<file path="src/rtl/quad_decoder.sv">
// quad_decoder: quadrature encoder front end producing one-cycle count strobes
// (enable with up/down) for a downstream up/down counter, plus a sticky error
// flag for illegal two-bit phase jumps.
// Both phase channels pass through a SYNC_STAGES-deep synchronizer. When the
// macro QUAD_FILTER_EN is defined, a FILTER_LEN-cycle stability filter sits
// between the synchronizer and the FSM. Without the macro the synchronized
// value drives the FSM directly and FILTER_LEN has no effect on behaviour.
module quad_decoder #(
  parameter int SYNC_STAGES = 2,   // legal range 2..4
  parameter int FILTER_LEN  = 3    // legal range 1..15
) (
  input  logic clock,
  input  logic reset_n,
  input  logic enable_in,
  input  logic phase_a,
  input  logic phase_b,
  input  logic clear_err,
  output logic enable,
  output logic up,
  output logic down,
  output logic dir,
  output logic error_flag
);

  // State encoding: bit 2 marks INIT, bits 1:0 hold the accepted AB value.
  localparam logic [2:0] ST_INIT = 3'b100;
  localparam logic [2:0] ST_S00  = 3'b000;
  localparam logic [2:0] ST_S01  = 3'b001;
  localparam logic [2:0] ST_S11  = 3'b011;
  localparam logic [2:0] ST_S10  = 3'b010;

`ifdef QUAD_FILTER_EN
  localparam int INIT_LEN = SYNC_STAGES + FILTER_LEN;
`else
  localparam int INIT_LEN = SYNC_STAGES;
`endif
  // The INIT counter is sized for the filtered build so one width fits both.
  localparam int                INIT_W    = $clog2(SYNC_STAGES + FILTER_LEN + 2);
  localparam logic [INIT_W-1:0] INIT_LAST = INIT_W'(INIT_LEN);

  logic [SYNC_STAGES-1:0] sync_a;
  logic [SYNC_STAGES-1:0] sync_b;
  logic [1:0]             sync_ab;
  logic [1:0]             filt_ab;
  logic [2:0]             state;
  logic [INIT_W-1:0]      init_cnt;
  logic [1:0]             step_delta;

  // Position of an AB value along the forward (up) sequence 00,10,11,01.
  function automatic logic [1:0] gray_pos(input logic [1:0] ab);
    logic [1:0] pos;
    pos = 2'd0;
    case (ab)
      2'b00:   pos = 2'd0;
      2'b10:   pos = 2'd1;
      2'b11:   pos = 2'd2;
      default: pos = 2'd3;
    endcase
    return pos;
  endfunction

  // Synchronizer chains bringing the asynchronous channels into the clock domain.
  // NOTE: sequential state is written with non-blocking assignments only, and
  // the reset branch is evaluated inside the clocked block (synchronous reset).
  always_ff @(posedge clock) begin
    if (!reset_n) begin
      sync_a <= '0;
      sync_b <= '0;
    end else begin
      sync_a <= {sync_a[SYNC_STAGES-2:0], phase_a};
      sync_b <= {sync_b[SYNC_STAGES-2:0], phase_b};
    end
  end

  assign sync_ab = {sync_a[SYNC_STAGES-1], sync_b[SYNC_STAGES-1]};

`ifdef QUAD_FILTER_EN
  localparam logic [3:0] FILT_LAST = 4'(FILTER_LEN - 1);

  logic [1:0] cand_ab;
  logic [3:0] filt_cnt;

  // Accept a new AB value only after it has been seen unchanged for FILTER_LEN edges.
  always_ff @(posedge clock) begin
    if (!reset_n) begin
      filt_ab  <= 2'b00;
      cand_ab  <= 2'b00;
      filt_cnt <= 4'd0;
    end else if (sync_ab == filt_ab) begin
      filt_cnt <= 4'd0;
    end else if (filt_cnt != 4'd0 && sync_ab == cand_ab) begin
      if (filt_cnt == FILT_LAST) begin
        filt_ab  <= cand_ab;
        filt_cnt <= 4'd0;
      end else begin
        filt_cnt <= filt_cnt + 4'd1;
      end
    end else begin
      // First edge of a new candidate (or the candidate changed): restart.
      cand_ab <= sync_ab;
      if (FILTER_LEN == 1) begin
        filt_ab  <= sync_ab;
        filt_cnt <= 4'd0;
      end else begin
        filt_cnt <= 4'd1;
      end
    end
  end
`else
  assign filt_ab = sync_ab;
`endif

  assign step_delta = gray_pos(filt_ab) - gray_pos(state[1:0]);

  // Decoder FSM: tracks the accepted AB value, issues strobes and flags illegal jumps.
  always_ff @(posedge clock) begin
    if (!reset_n) begin
      state      <= ST_INIT;
      init_cnt   <= '0;
      enable     <= 1'b0;
      up         <= 1'b0;
      down       <= 1'b0;
      dir        <= 1'b1;
      error_flag <= 1'b0;
    end else begin
      // NOTE: strobe outputs default low every cycle so each pulse lasts one
      // cycle; clear_err is applied before the illegal-step set so the set wins.
      enable <= 1'b0;
      up     <= 1'b0;
      down   <= 1'b0;
      if (clear_err) begin
        error_flag <= 1'b0;
      end
      if (state == ST_INIT) begin
        if (init_cnt == INIT_LAST) begin
          state <= {1'b0, filt_ab};
        end else begin
          init_cnt <= init_cnt + 1'b1;
        end
      end else if (filt_ab != state[1:0]) begin
        state <= {1'b0, filt_ab};
        case (step_delta)
          2'd1: begin
            dir <= 1'b1;
            if (enable_in) begin
              enable <= 1'b1;
              up     <= 1'b1;
            end
          end
          2'd3: begin
            dir <= 1'b0;
            if (enable_in) begin
              enable <= 1'b1;
              down   <= 1'b1;
            end
          end
          2'd2: begin
            error_flag <= 1'b1;
          end
          default: begin
          end
        endcase
      end
    end
  end

  // State constants for the accepted-value states, kept for readability of
  // waveform/debug views; the FSM stores them as {1'b0, AB}.
  logic unused_states;
  assign unused_states = ^{ST_S00, ST_S01, ST_S11, ST_S10};

endmodule

</file>
<file path="config.mk">
export PLATFORM = asap7
export DESIGN_NAME = quad_decoder
export DESIGN_NICKNAME = d
export VERILOG_FILES = /design/src/rtl/quad_decoder.sv
export SDC_FILE = /design/constraint.sdc
export NUM_CORES = 1
export LEC_CHECK = 0
export BUFFER_PORTS_ARGS = -buffer_cell BUFx2_ASAP7_75t_R
export CAP_MARGIN = 15
export CORE_MARGIN = 1
export CORE_UTILIZATION = 49
export CORNER = TC
export CTS_CLUSTER_DIAMETER = 30
export DETAILED_ROUTE_END_ITERATION = 10
export GPL_ROUTABILITY_DRIVEN = 0
export PLACE_DENSITY = 0.74
export RECOVER_POWER = 50
export SLEW_MARGIN = 20
export SYNTH_ARGS = -nofsm -noshare
export SYNTH_HDL_FRONTEND = slang
export SYNTH_SLANG_ARGS = --single-unit
</file>
<file path="constraint.sdc">
# times in ps, capacitances in fF
create_clock -name clock -period 210 [get_ports clock]
set_input_delay 21 -clock clock [delete_from_list [all_inputs] [get_ports clock]]
set_output_delay 21 -clock clock [all_outputs]
set_load 1 [all_outputs]
</file>
==> results of run 1 <==
-- logic make-up (layout without fill, tap and decap cells) --
logic type                count (synthesis)  after routing  share of synthesized area, %
AOI/OAI and AO/OA                        13             13                         14.39
and+or+nand+nor                          29             29                         27.22
DFF                                      15             15                         42.31
buffers and inverters                    15             35                         9.591
xor gates and xnor gates                  4              4                         6.488
-- layout make-up --
| type | count | area [sq um] | share of cell area, % |
|---|---|---|---|
| Sequential cell | 15 | 4.403 | 34.51 |
| Clock buffer | 4 | 0.2916 | 2.286 |
| Inverter | 11 | 0.4811 | 3.771 |
| Multi-Input combinational cell | 46 | 5.030 | 39.43 |
| Timing Repair Buffer | 20 | 1.618 | 12.69 |
| Tap cell | 32 | 0.9331 | 7.314 |
-- flip-flops by register name, indices dropped and copies added, names as in the netlist --
signal	count
init_cnt	3
state	3
sync_a	2
sync_b	2
dir	1
down	1
enable	1
error_flag	1
up	1
-- repair_timing --
action | CTS | global route
hold buffers | 3 | 0
pin swaps | 0 | 2
setup endpoints to repair | 1 | 2
cloned | 0 | 0
gates resized for setup | 1 | 2
setup buffers | 0 | 1
hold endpoints to repair | 5 | 0
-- layer usage --
layer,track usage (%),vias up
M3,8.683,23
M5,1.826,0
M7,0,-
M6,0,0
M4,2.574,8
M1,-,281
M2,8.089,331
-- cells in the mapped netlist, drive strengths merged --
library cell  count  area, sq um
AND4              2       0.2333
BUF               4       0.5103
AOI211            1       0.1750
AOI21             1       0.1166
DFFHQN           15        4.374
XOR2              3       0.4957
AO21              6       0.5395
AND3              5       0.4374
OR2               1      0.08748
NAND2             7       0.6124
AND2              6       0.5832
INV              11       0.4811
OA21              2       0.2041
XNOR2             1       0.1750
OA211             2       0.2333
OR3               2       0.1750
NOR2              3       0.2624
OA31              1       0.2187
NAND3             2       0.3208
OR4               1       0.1021
-- layout by cell type (no fill, tap or decap), drive strengths merged --
cell type / count
BUF: 24
DFFHQN: 15
INV: 11
NAND2: 7
AO21: 6
AND2: 6
AND3: 5
NOR2: 3
XOR2: 3
NAND3: 2
OA21: 2
OA211: 2
AND4: 2
OR3: 2
OR2: 1
AOI21: 1
OA31: 1
AOI211: 1
OR4: 1
XNOR2: 1
-- report_power, final --
group	internal (mW)	switching [mW]	total [mW]
Combinational	0.0412	0.0346	0.0758
Clock	0.0194	0.0267	0.0461
Sequential	0.103	0.00912	0.112
Total	0.164	0.0704	0.234
-- final timing paths --
path,start,end,slack [ps]
setup / recovery,state[1],up,5
hold / removal,clear_err,error_flag,3
setup reg to reg,state[1],up,5
hold reg to reg,sync_b[0],sync_b[1],49
-- tightest hold or removal path, cell delays in order --
cell	delay, ps
BUFx2	13
NOR2x1	7
OA21x2	22
==> key figures, run 1 <==
Outcome
  – Status: complete, no violations

Global route
  – Largest net degree at the start of global routing: 14
  – Vias in the first global route: 588
  – First-pass GRT wire length: 230 um
  – GRT Residual Overflow: 0
  – Gr usage total: 4.321%

Timing
  – Fmax: 4871 MHz
  – RSZ-0062 raised after global routing: no
  – Setup total negative slack: 0 ps
  – Final hold vios: 0
  – Max-slew violations: 0
  – Hold_ws: around 3.5 ps
  – Period utilisation layout: 97.77%
  – Clock Skew: about 2.9 ps
  – Slew HR: 84.75%
  – Post-route worst setup slack: 4.689 ps
  – Worst Tran Pin Value: ~49 ps
  – Min Tclk post-route: 205.3 ps
  – Final setup fails: 0

Hold path
  – Hold Crit Depth: 3
  – Worst Hold Class: in -> reg

Yosys
  – Post-Syn Nets: 82
  – Register area share after synthesis: a little over two fifths
  – Area of the mapped netlist: 10.34 sq um
  – Post-synth cell types: 24
  – Flops & latches, synth: 15
  – Mapped Cells: 76
  – Synth warn: 1
  – Syn Area/Cell: 0.1360 sq um

Worst setup path
  – Family with the most delay on the worst path: simple AND/OR/NAND/NOR gates
  – Critical Path Stages: 4
  – Reg2reg path depth: 4
  – Setup CP Type: reg -> reg
  – Worst-path cell chain: OR2x2 > NAND3x1 > AND2x4 > AND4x2
  – CP max stage delay: 82 ps
  – CP Data Arrival Time: between 200 and 250 ps
  – Max FO, Critical Path: 7
  – Worst path required time: approximately 240 ps
  – CP Capture Type: register
  – Crit path max-delay cell type: DFFHQNx2
  – Worst Setup Start Kind: register
  – Worst path bufs/invs: 0

Placement
  – Number of port buffers: 10
  – Worst slack, placed: -0.5613 ps
  – DP HPWL: 106.4 um
  – Post-Place Cell Area: roughly 12 sq um
  – Post-placement cell count: 120

CTS
  – # clock sinks: 15
  – Root Buffer: BUFx2
  – CTS Buf Count: 3
  – Number of H-tree levels: 1
  – Worst-Skew Late Latency: 43 ps
  – Clk buf depth: 2
  – Clock slew at reported path FFs: 27 ps
  – CTS tree: built

Power
  – Pwr Density: 18360 nW/um^2
  – Leak pwr: 11.65 nW
  – Overall Power: 0.2342 mW
  – Worst IR Drop VDD: roughly 4.5 mV

Routing
  – DRT Wirelength: 138 um
  – Post-DR wirelength/cell: 1.078 um
  – Vias/cell: 5.023
  – Vias: 643
  – DR top layer: M5
  – First-pass DRT Iterations: 3
  – Post-route ant nets: 0
  – DRT M2 WL: 51 um
  – M3 routed WL: 69 um
  – M4 routed WL: roughly 13 um
  – Initial DRC Count: 10
  – DRC Markers: 0

Floorplan
  – Die X: 6.593 um
  – Area of the core: 19.60 sq um
  – Die Footprint: approximately 43 sq um
  – Num rows: 16
  – Initial core utilization: between 50 and 60%
  – Io pins: 11
  – Die Ht: 6.593 um

Finish
  – Fin util: roughly 65%
  – Layout area overhead: 23.42%
  – Filler cell count: 107
  – Layout Nets: 103
  – Ant. Diodes: 0
  – Design Area, Final: 12.76 sq um
  – Share of cells above drive strength 1: 45.83%
  – Fin cells: 128

Flow run
  – Total of max-cap violations: 0
(Power assumes the default switching activity.)
==> run 2: changes to the inputs <==
--- a/config.mk
+++ b/config.mk
@@ -13,6 +13,7 @@
 export CTS_CLUSTER_DIAMETER = 30
 export DETAILED_ROUTE_END_ITERATION = 10
 export GPL_ROUTABILITY_DRIVEN = 0
+export MAX_ROUTING_LAYER = M5
 export PLACE_DENSITY = 0.74
 export RECOVER_POWER = 50
 export SLEW_MARGIN = 20
==> key figures, run 2 (synthesized netlist as in run 1, its figures left out) <==
Timing
  – Min Tclk post-route: 206.7 ps (+1.384 ps)
  – RSZ-0062 raised after global routing: yes
  – Fmax: 4838 MHz (-0.67%)
  – Slew HR: 84.64% (-0.10 points)
  – Final setup fails: 0 (unchanged)
  – Clock Skew: 3.315 ps (+0.3900 ps)
  – Worst Tran Pin Value: 49.14 ps (+0.3318 ps)
  – Final hold vios: 0 (unchanged)
  – Max-slew violations: 0 (unchanged)
  – Period utilisation layout: 98.43% (+0.66 points)

Worst setup path
  – CP Capture Type: register
  – Crit path max-delay cell type: DFFHQNx2
  – Max FO, Critical Path: 7 (unchanged)
  – CP max stage delay: 81 ps (about the same)
  – Worst path required time: 242 ps (about the same)
  – Worst Setup Start Kind: register
  – Reg2reg path depth: 4 (unchanged)
  – CP Data Arrival Time: 238 ps (about the same)
  – Reg2reg setup slack: 3 ps (about the same)
  – Setup CP Type: reg -> reg
  – Worst-path cell chain: OR2x2 > NAND3x1 > AND2x4 > AND4x2

Floorplan
  – Initial core utilization: 52.75% (unchanged)
  – Die X: 6.593 um (unchanged)
  – Area of the core: 19.60 sq um (unchanged)
  – Num rows: 16 (unchanged)
  – Die Footprint: 43.47 sq um (unchanged)
  – Die Ht: 6.593 um (unchanged)
  – Io pins: 11 (unchanged)

Power
  – Sequential power share: 48.4% (+0.4 points)
  – Sw Ratio: 29.99% (-0.057 points)
  – Worst IR Drop VDD: 4.588 mV (+2.6%)
  – Pint: 0.1631 mW (-0.46%)
  – P_sw: 0.06985 mW (-0.73%)
  – Clk pwr share: 19.5% (-0.2 points)
  – Power share of the combinational group: 32.1% (-0.3 points)
  – Overall Power: 0.2329 mW (-0.55%)
  – Leak pwr: 11.25 nW (-3.4%)
  – Pwr Density: 18470 nW/um^2 (+0.60%)

CTS
  – Worst-Skew Late Latency: 43 ps (about the same)
  – CTS Buf Count: 3 (unchanged)
  – # clock sinks: 15 (unchanged)
  – Clk buf depth: 2 (unchanged)
  – CTS tree: built
  – Number of H-tree levels: 1 (unchanged)
  – Clock slew at reported path FFs: 27 ps (about the same)
  – Root Buffer: BUFx2
  – Setup Buffers After CTS: 0 (unchanged)

Flow run
  – Total of max-cap violations: 0 (unchanged)

Finish
  – Top flop regs: init_cnt: 3 flops, state: 3 flops
  – Layout Nets: 102 (-0.97%)
  – Commonest non-fill, non-tap cell in the layout: BUFx2
  – Multi-input logic area: 5.030 sq um (unchanged)
  – Layout area overhead: 22.01%
  – Ant. Diodes: 0 (unchanged)
  – Fin cells: 127 (-0.78%)
  – Sequential Area: 4.403 sq um (unchanged)
  – Filler cell count: 106 (-0.93%)
  – Most frequent cells in the layout: 17 x BUFx2, 13 x DFFHQNx1, 11 x INVx1
  – Share of cells above drive strength 1: 45.26% (-0.57 points)

Routing
  – Post-route ant nets: 0 (unchanged)
  – DRC Markers: 0 (unchanged)
  – Post-DR wirelength/cell: 1.150 um (+6.6%)
  – Initial DRC Count: 18 (+8)
  – Vias/cell: 5.150 (+2.5%)
  – DRT Wirelength: 146 um (+5.8%)
  – First-pass DRT Iterations: 2 (-1)
  – Vias: 654 (+1.7%)

Global route
  – Largest net degree at the start of global routing: 14 (unchanged)
  – Vias in the first global route: 648 (+10%)
  – Gr usage total: 6.417% (+2.1 points)
  – First-pass GRT wire length: 261 um (+13%)
  – GRT Residual Overflow: 0 (unchanged)

Placement
  – Number of port buffers: 10 (unchanged)
  – Post-placement cell count: 120 (unchanged)
  – DP HPWL: 113.4 um (+6.6%)

Outcome
  – Status: complete, no violations

Hold path
  – Worst Hold Class: in -> reg
  – Hold Crit Depth: 3 (unchanged)
==> run 2: path summary, 6_finish.rpt <==
check                               start         end
worst max-delay path             state[0]          up
worst min-delay path            clear_err  error_flag
worst min register to register  sync_a[0]   sync_a[1]
worst max register to register   state[0]          up
==> run 2: power by group through the flow <==
stage / Clock, mW / Combinational (mW) / Sequential, mW
final: 0.0453 / 0.0747 / 0.113
after global routing: 0.0496 / 0.0789 / 0.114
after CTS: 0.0462 / 0.0746 / 0.113
after detailed placement: 0 / 0.0735 / 0.116
after global placement: 0 / 0.0722 / 0.116
after floorplan: 0 / 0.0625 / 0.115
==> run 2: per-stage QoR <==
step           worst slack (ps)  setup TNS [ps]  hold slack, ps  utilization (%)  instance area (sq um)
2_1_floorplan             5.619               0           23.55                -                  10.34
3_3_place_gp              1.744               0           43.66            61.31                  12.01
3_5_place_dp             -1.725          -2.628           43.86            61.31                  12.01
4_1_cts                  0.4977               0           3.138            63.99                  12.54
5_1_grt                  -1.846          -1.846           2.022            64.36                  12.61
6_report                  3.304               0           3.743            64.36                  12.61
==> run 2: final cells by class <==
class / instances / area share [%]
tap: 32 / 7.399
multi-input combinational: 46 / 39.88
timing repair buffer: 19 / 11.68
sequential: 15 / 34.91
inverter: 11 / 3.815
clock buffer: 4 / 2.312
==> run 2: timing repair <==
item | in CTS | in global routing
hold buffers | 3 | 0
endpoints found under the hold margin | 5 | 0
resized for setup | 1 | 2
setup endpoints to repair | 1 | 3
pin swaps | 0 | 2
==> run 2: worst max-delay path: cells and delay by family, from the launching register on <==
kind             cells  cell delay (ps)
flip-flops           1               81
AND/OR/NAND/NOR      4              114
==> run 2: layer usage <==
| layer | global-route usage, % | up-vias | wire (um) |
|---|---|---|---|
| M6 | - | 0 | 0 |
| M4 | 2.475 | 9 | 12 |
| M3 | 9.880 | 18 | 74 |
| M7 | - | - | 0 |
| M2 | 9.156 | 348 | 54 |
| M5 | 2.637 | 0 | 5 |
| M1 | - | 279 | - |
==> run 3: changes to the inputs <==
--- a/config.mk
+++ b/config.mk
@@ -8,13 +8,13 @@
 export BUFFER_PORTS_ARGS = -buffer_cell BUFx2_ASAP7_75t_R
 export CAP_MARGIN = 15
 export CORE_MARGIN = 1
-export CORE_UTILIZATION = 49
+export CORE_UTILIZATION = 45
 export CORNER = TC
 export CTS_CLUSTER_DIAMETER = 30
 export DETAILED_ROUTE_END_ITERATION = 10
 export GPL_ROUTABILITY_DRIVEN = 0
 export MAX_ROUTING_LAYER = M5
-export PLACE_DENSITY = 0.74
+export PLACE_DENSITY = 0.8
 export RECOVER_POWER = 50
 export SLEW_MARGIN = 20
 export SYNTH_ARGS = -nofsm -noshare
==> key figures, run 3 (synthesized netlist as in run 1, its figures left out) <==
Outcome
  – Status: complete, no violations

Timing
  – Final setup fails: 0 (unchanged)
  – Max-slew violations: 0 (unchanged)
  – Worst Tran Pin Value: 47.68 ps (-1.468 ps)
  – RSZ-0062 raised after global routing: yes
  – Hold_ws: 3.243 ps (-0.4994 ps)
  – Fmax: 4848 MHz (+0.20%)
  – Clock Skew: 3.617 ps (+0.3018 ps)
  – Final hold vios: 0 (unchanged)
  – Post-route worst setup slack: 3.720 ps (+0.4154 ps)
  – Setup total negative slack: 0 ps (unchanged)
  – Period utilisation layout: 98.23% (-0.20 points)
  – Min Tclk post-route: 206.3 ps (-0.4154 ps)
  – Slew HR: 85.10% (+0.46 points)

Placement
  – Post-placement cell count: 121 (+0.83%)
  – Number of port buffers: 10 (unchanged)
  – DP HPWL: 107.4 um (-5.3%)
  – Post-Place Cell Area: 12.04 sq um (+0.24%)
  – Worst slack, placed: -1.983 ps (-0.2581 ps)

Floorplan
  – Area of the core: 21.81 sq um (+11%)
  – Die X: 6.792 um (+3.0%)
  – Num rows: 17 (+1)
  – Io pins: 11 (unchanged)
  – Die Footprint: 46.13 sq um (+6.1%)
  – Initial core utilization: 47.39% (-5.4 points)
  – Die Ht: 6.792 um (+3.0%)

Global route
  – GRT Residual Overflow: 0 (unchanged)
  – Gr usage total: 5.475% (-0.94 points)
  – Largest net degree at the start of global routing: 14 (unchanged)
  – Vias in the first global route: 626 (-3.4%)
  – First-pass GRT wire length: 237 um (-9.2%)

Power
  – Overall Power: 0.2492 mW (+7.0%)
  – P_sw: 0.07154 mW (+2.4%)
  – Leak pwr: 11.36 nW (+0.98%)
  – Power share of the combinational group: 29.7% (-2.4 points)
  – Clk pwr share: 25.2% (+5.7 points)
  – Sw Ratio: 28.71% (-1.3 points)
  – Sequential power share: 45.1% (-3.3 points)
  – Pint: 0.1777 mW (+9.0%)
  – Pwr Density: 19600 nW/um^2 (+6.1%)
  – Worst IR Drop VDD: 4.759 mV (+3.7%)

Worst setup path
  – CP Capture Type: register
  – Setup CP Type: reg -> reg
  – Worst Setup Start Kind: register
  – Max FO, Critical Path: 7 (unchanged)
  – Worst path required time: 245 ps (+3 ps)
  – CP Data Arrival Time: 241 ps (+3 ps)

CTS
  – Clock slew at reported path FFs: 29 ps (+2 ps)
  – CTS tree: built
  – Clk buf depth: 2 (unchanged)
  – # clock sinks: 15 (unchanged)
  – Root Buffer: BUFx2
  – CTS Buf Count: 3 (unchanged)
  – Worst-Skew Late Latency: 44 ps (about the same)
  – Number of H-tree levels: 1 (unchanged)

Routing
  – M4 routed WL: 13 um (+8.3%)
  – DRT M2 WL: 52 um (-3.7%)
  – First-pass DRT Iterations: 3 (+1)
  – Vias/cell: 4.984 (-3.2%)
  – Post-DR wirelength/cell: 1.055 um (-8.3%)
  – Post-route ant nets: 0 (unchanged)
  – Initial DRC Count: 13 (-5)
  – Vias: 638 (-2.4%)
  – DRC Markers: 0 (unchanged)
  – M3 routed WL: 66 um (-11%)
  – DRT Wirelength: 135 um (-7.5%)

Finish
  – Commonest non-fill, non-tap cell in the layout: BUFx2
  – Layout Nets: 101 (-0.98%)
  – Share of cells above drive strength 1: 43.62% (-1.6 points)
  – Design Area, Final: 12.71 sq um (+0.81%)
  – Most frequent cells in the layout: 16 x BUFx2, 13 x DFFHQNx1, 11 x INVx1
  – Top flop regs: init_cnt: 3 flops, state: 3 flops
  – Fin cells: 128 (+0.79%)
  – Ant. Diodes: 0 (unchanged)
  – Fin util: 58.29% (-6.1 points)
  – Layout area overhead: 22.99%

Hold path
  – Worst Hold Class: in -> reg

Flow run
  – Total of max-cap violations: 0 (unchanged)
-- run 3: cell count changes in the layout (fill, tap and decap cells not counted) --
cell | before | now
BUFx2 | 17 | 16
BUFx6f | 0 | 1
BUFx3 | 6 | 4
NAND2x2 | 1 | 0
BUFx10 | 0 | 1
NAND2x1 | 6 | 7
-- run 3: worst paths after layout --
check / from / endpoint / slack [ps] / cells after the start
max: state[1] / up / 4 / 4
min: clear_err / error_flag / 3 / 3
max reg2reg: state[1] / up / 4 / 4
min reg2reg: sync_b[0] / sync_b[1] / 49 / 1
-- run 3: final cells by class --
class	count	area (sq um)
clock buffers	4	0.4228
well taps	34	0.9914
repair buffers	18	1.443
inverters	11	0.4811
fillers	112	9.098
multi-input cells	46	4.972
flip-flops and latches	15	4.403
-- run 3: power by group through the flow --
stage | Sequential [mW] | Clock, mW | Combinational, mW
global route | 0.113 | 0.0653 | 0.0779
detailed placement | 0.116 | 0 | 0.0731
CTS | 0.112 | 0.0628 | 0.0743
global placement | 0.116 | 0 | 0.0718
finish | 0.112 | 0.0627 | 0.0741
floorplan | 0.115 | 0 | 0.0625
-- run 3: critical path, cell delays in order (launching register included) --
cell,delay (ps)
DFFHQNx2,80
OR2x2,34
NAND3x1,24
AND2x4,24
AND4x2,34
-- run 3: per-layer routing --
metal  global-route usage, %  up-vias  share of wire (%)
M1                         -      276                  -
M2                     7.886      338                 39
M3                     8.509       18                 49
M4                     2.574        6                9.6
M5                     1.659        0                2.2
M6                         -        0                  0
M7                         -        -                  0
-- run 3: what timing repair did --
item,in CTS,in global routing
endpoints found under the hold margin,5,0
hold buffers,3,0
setup buffers,0,0
resized for setup,0,2
endpoints found under the setup margin,0,4
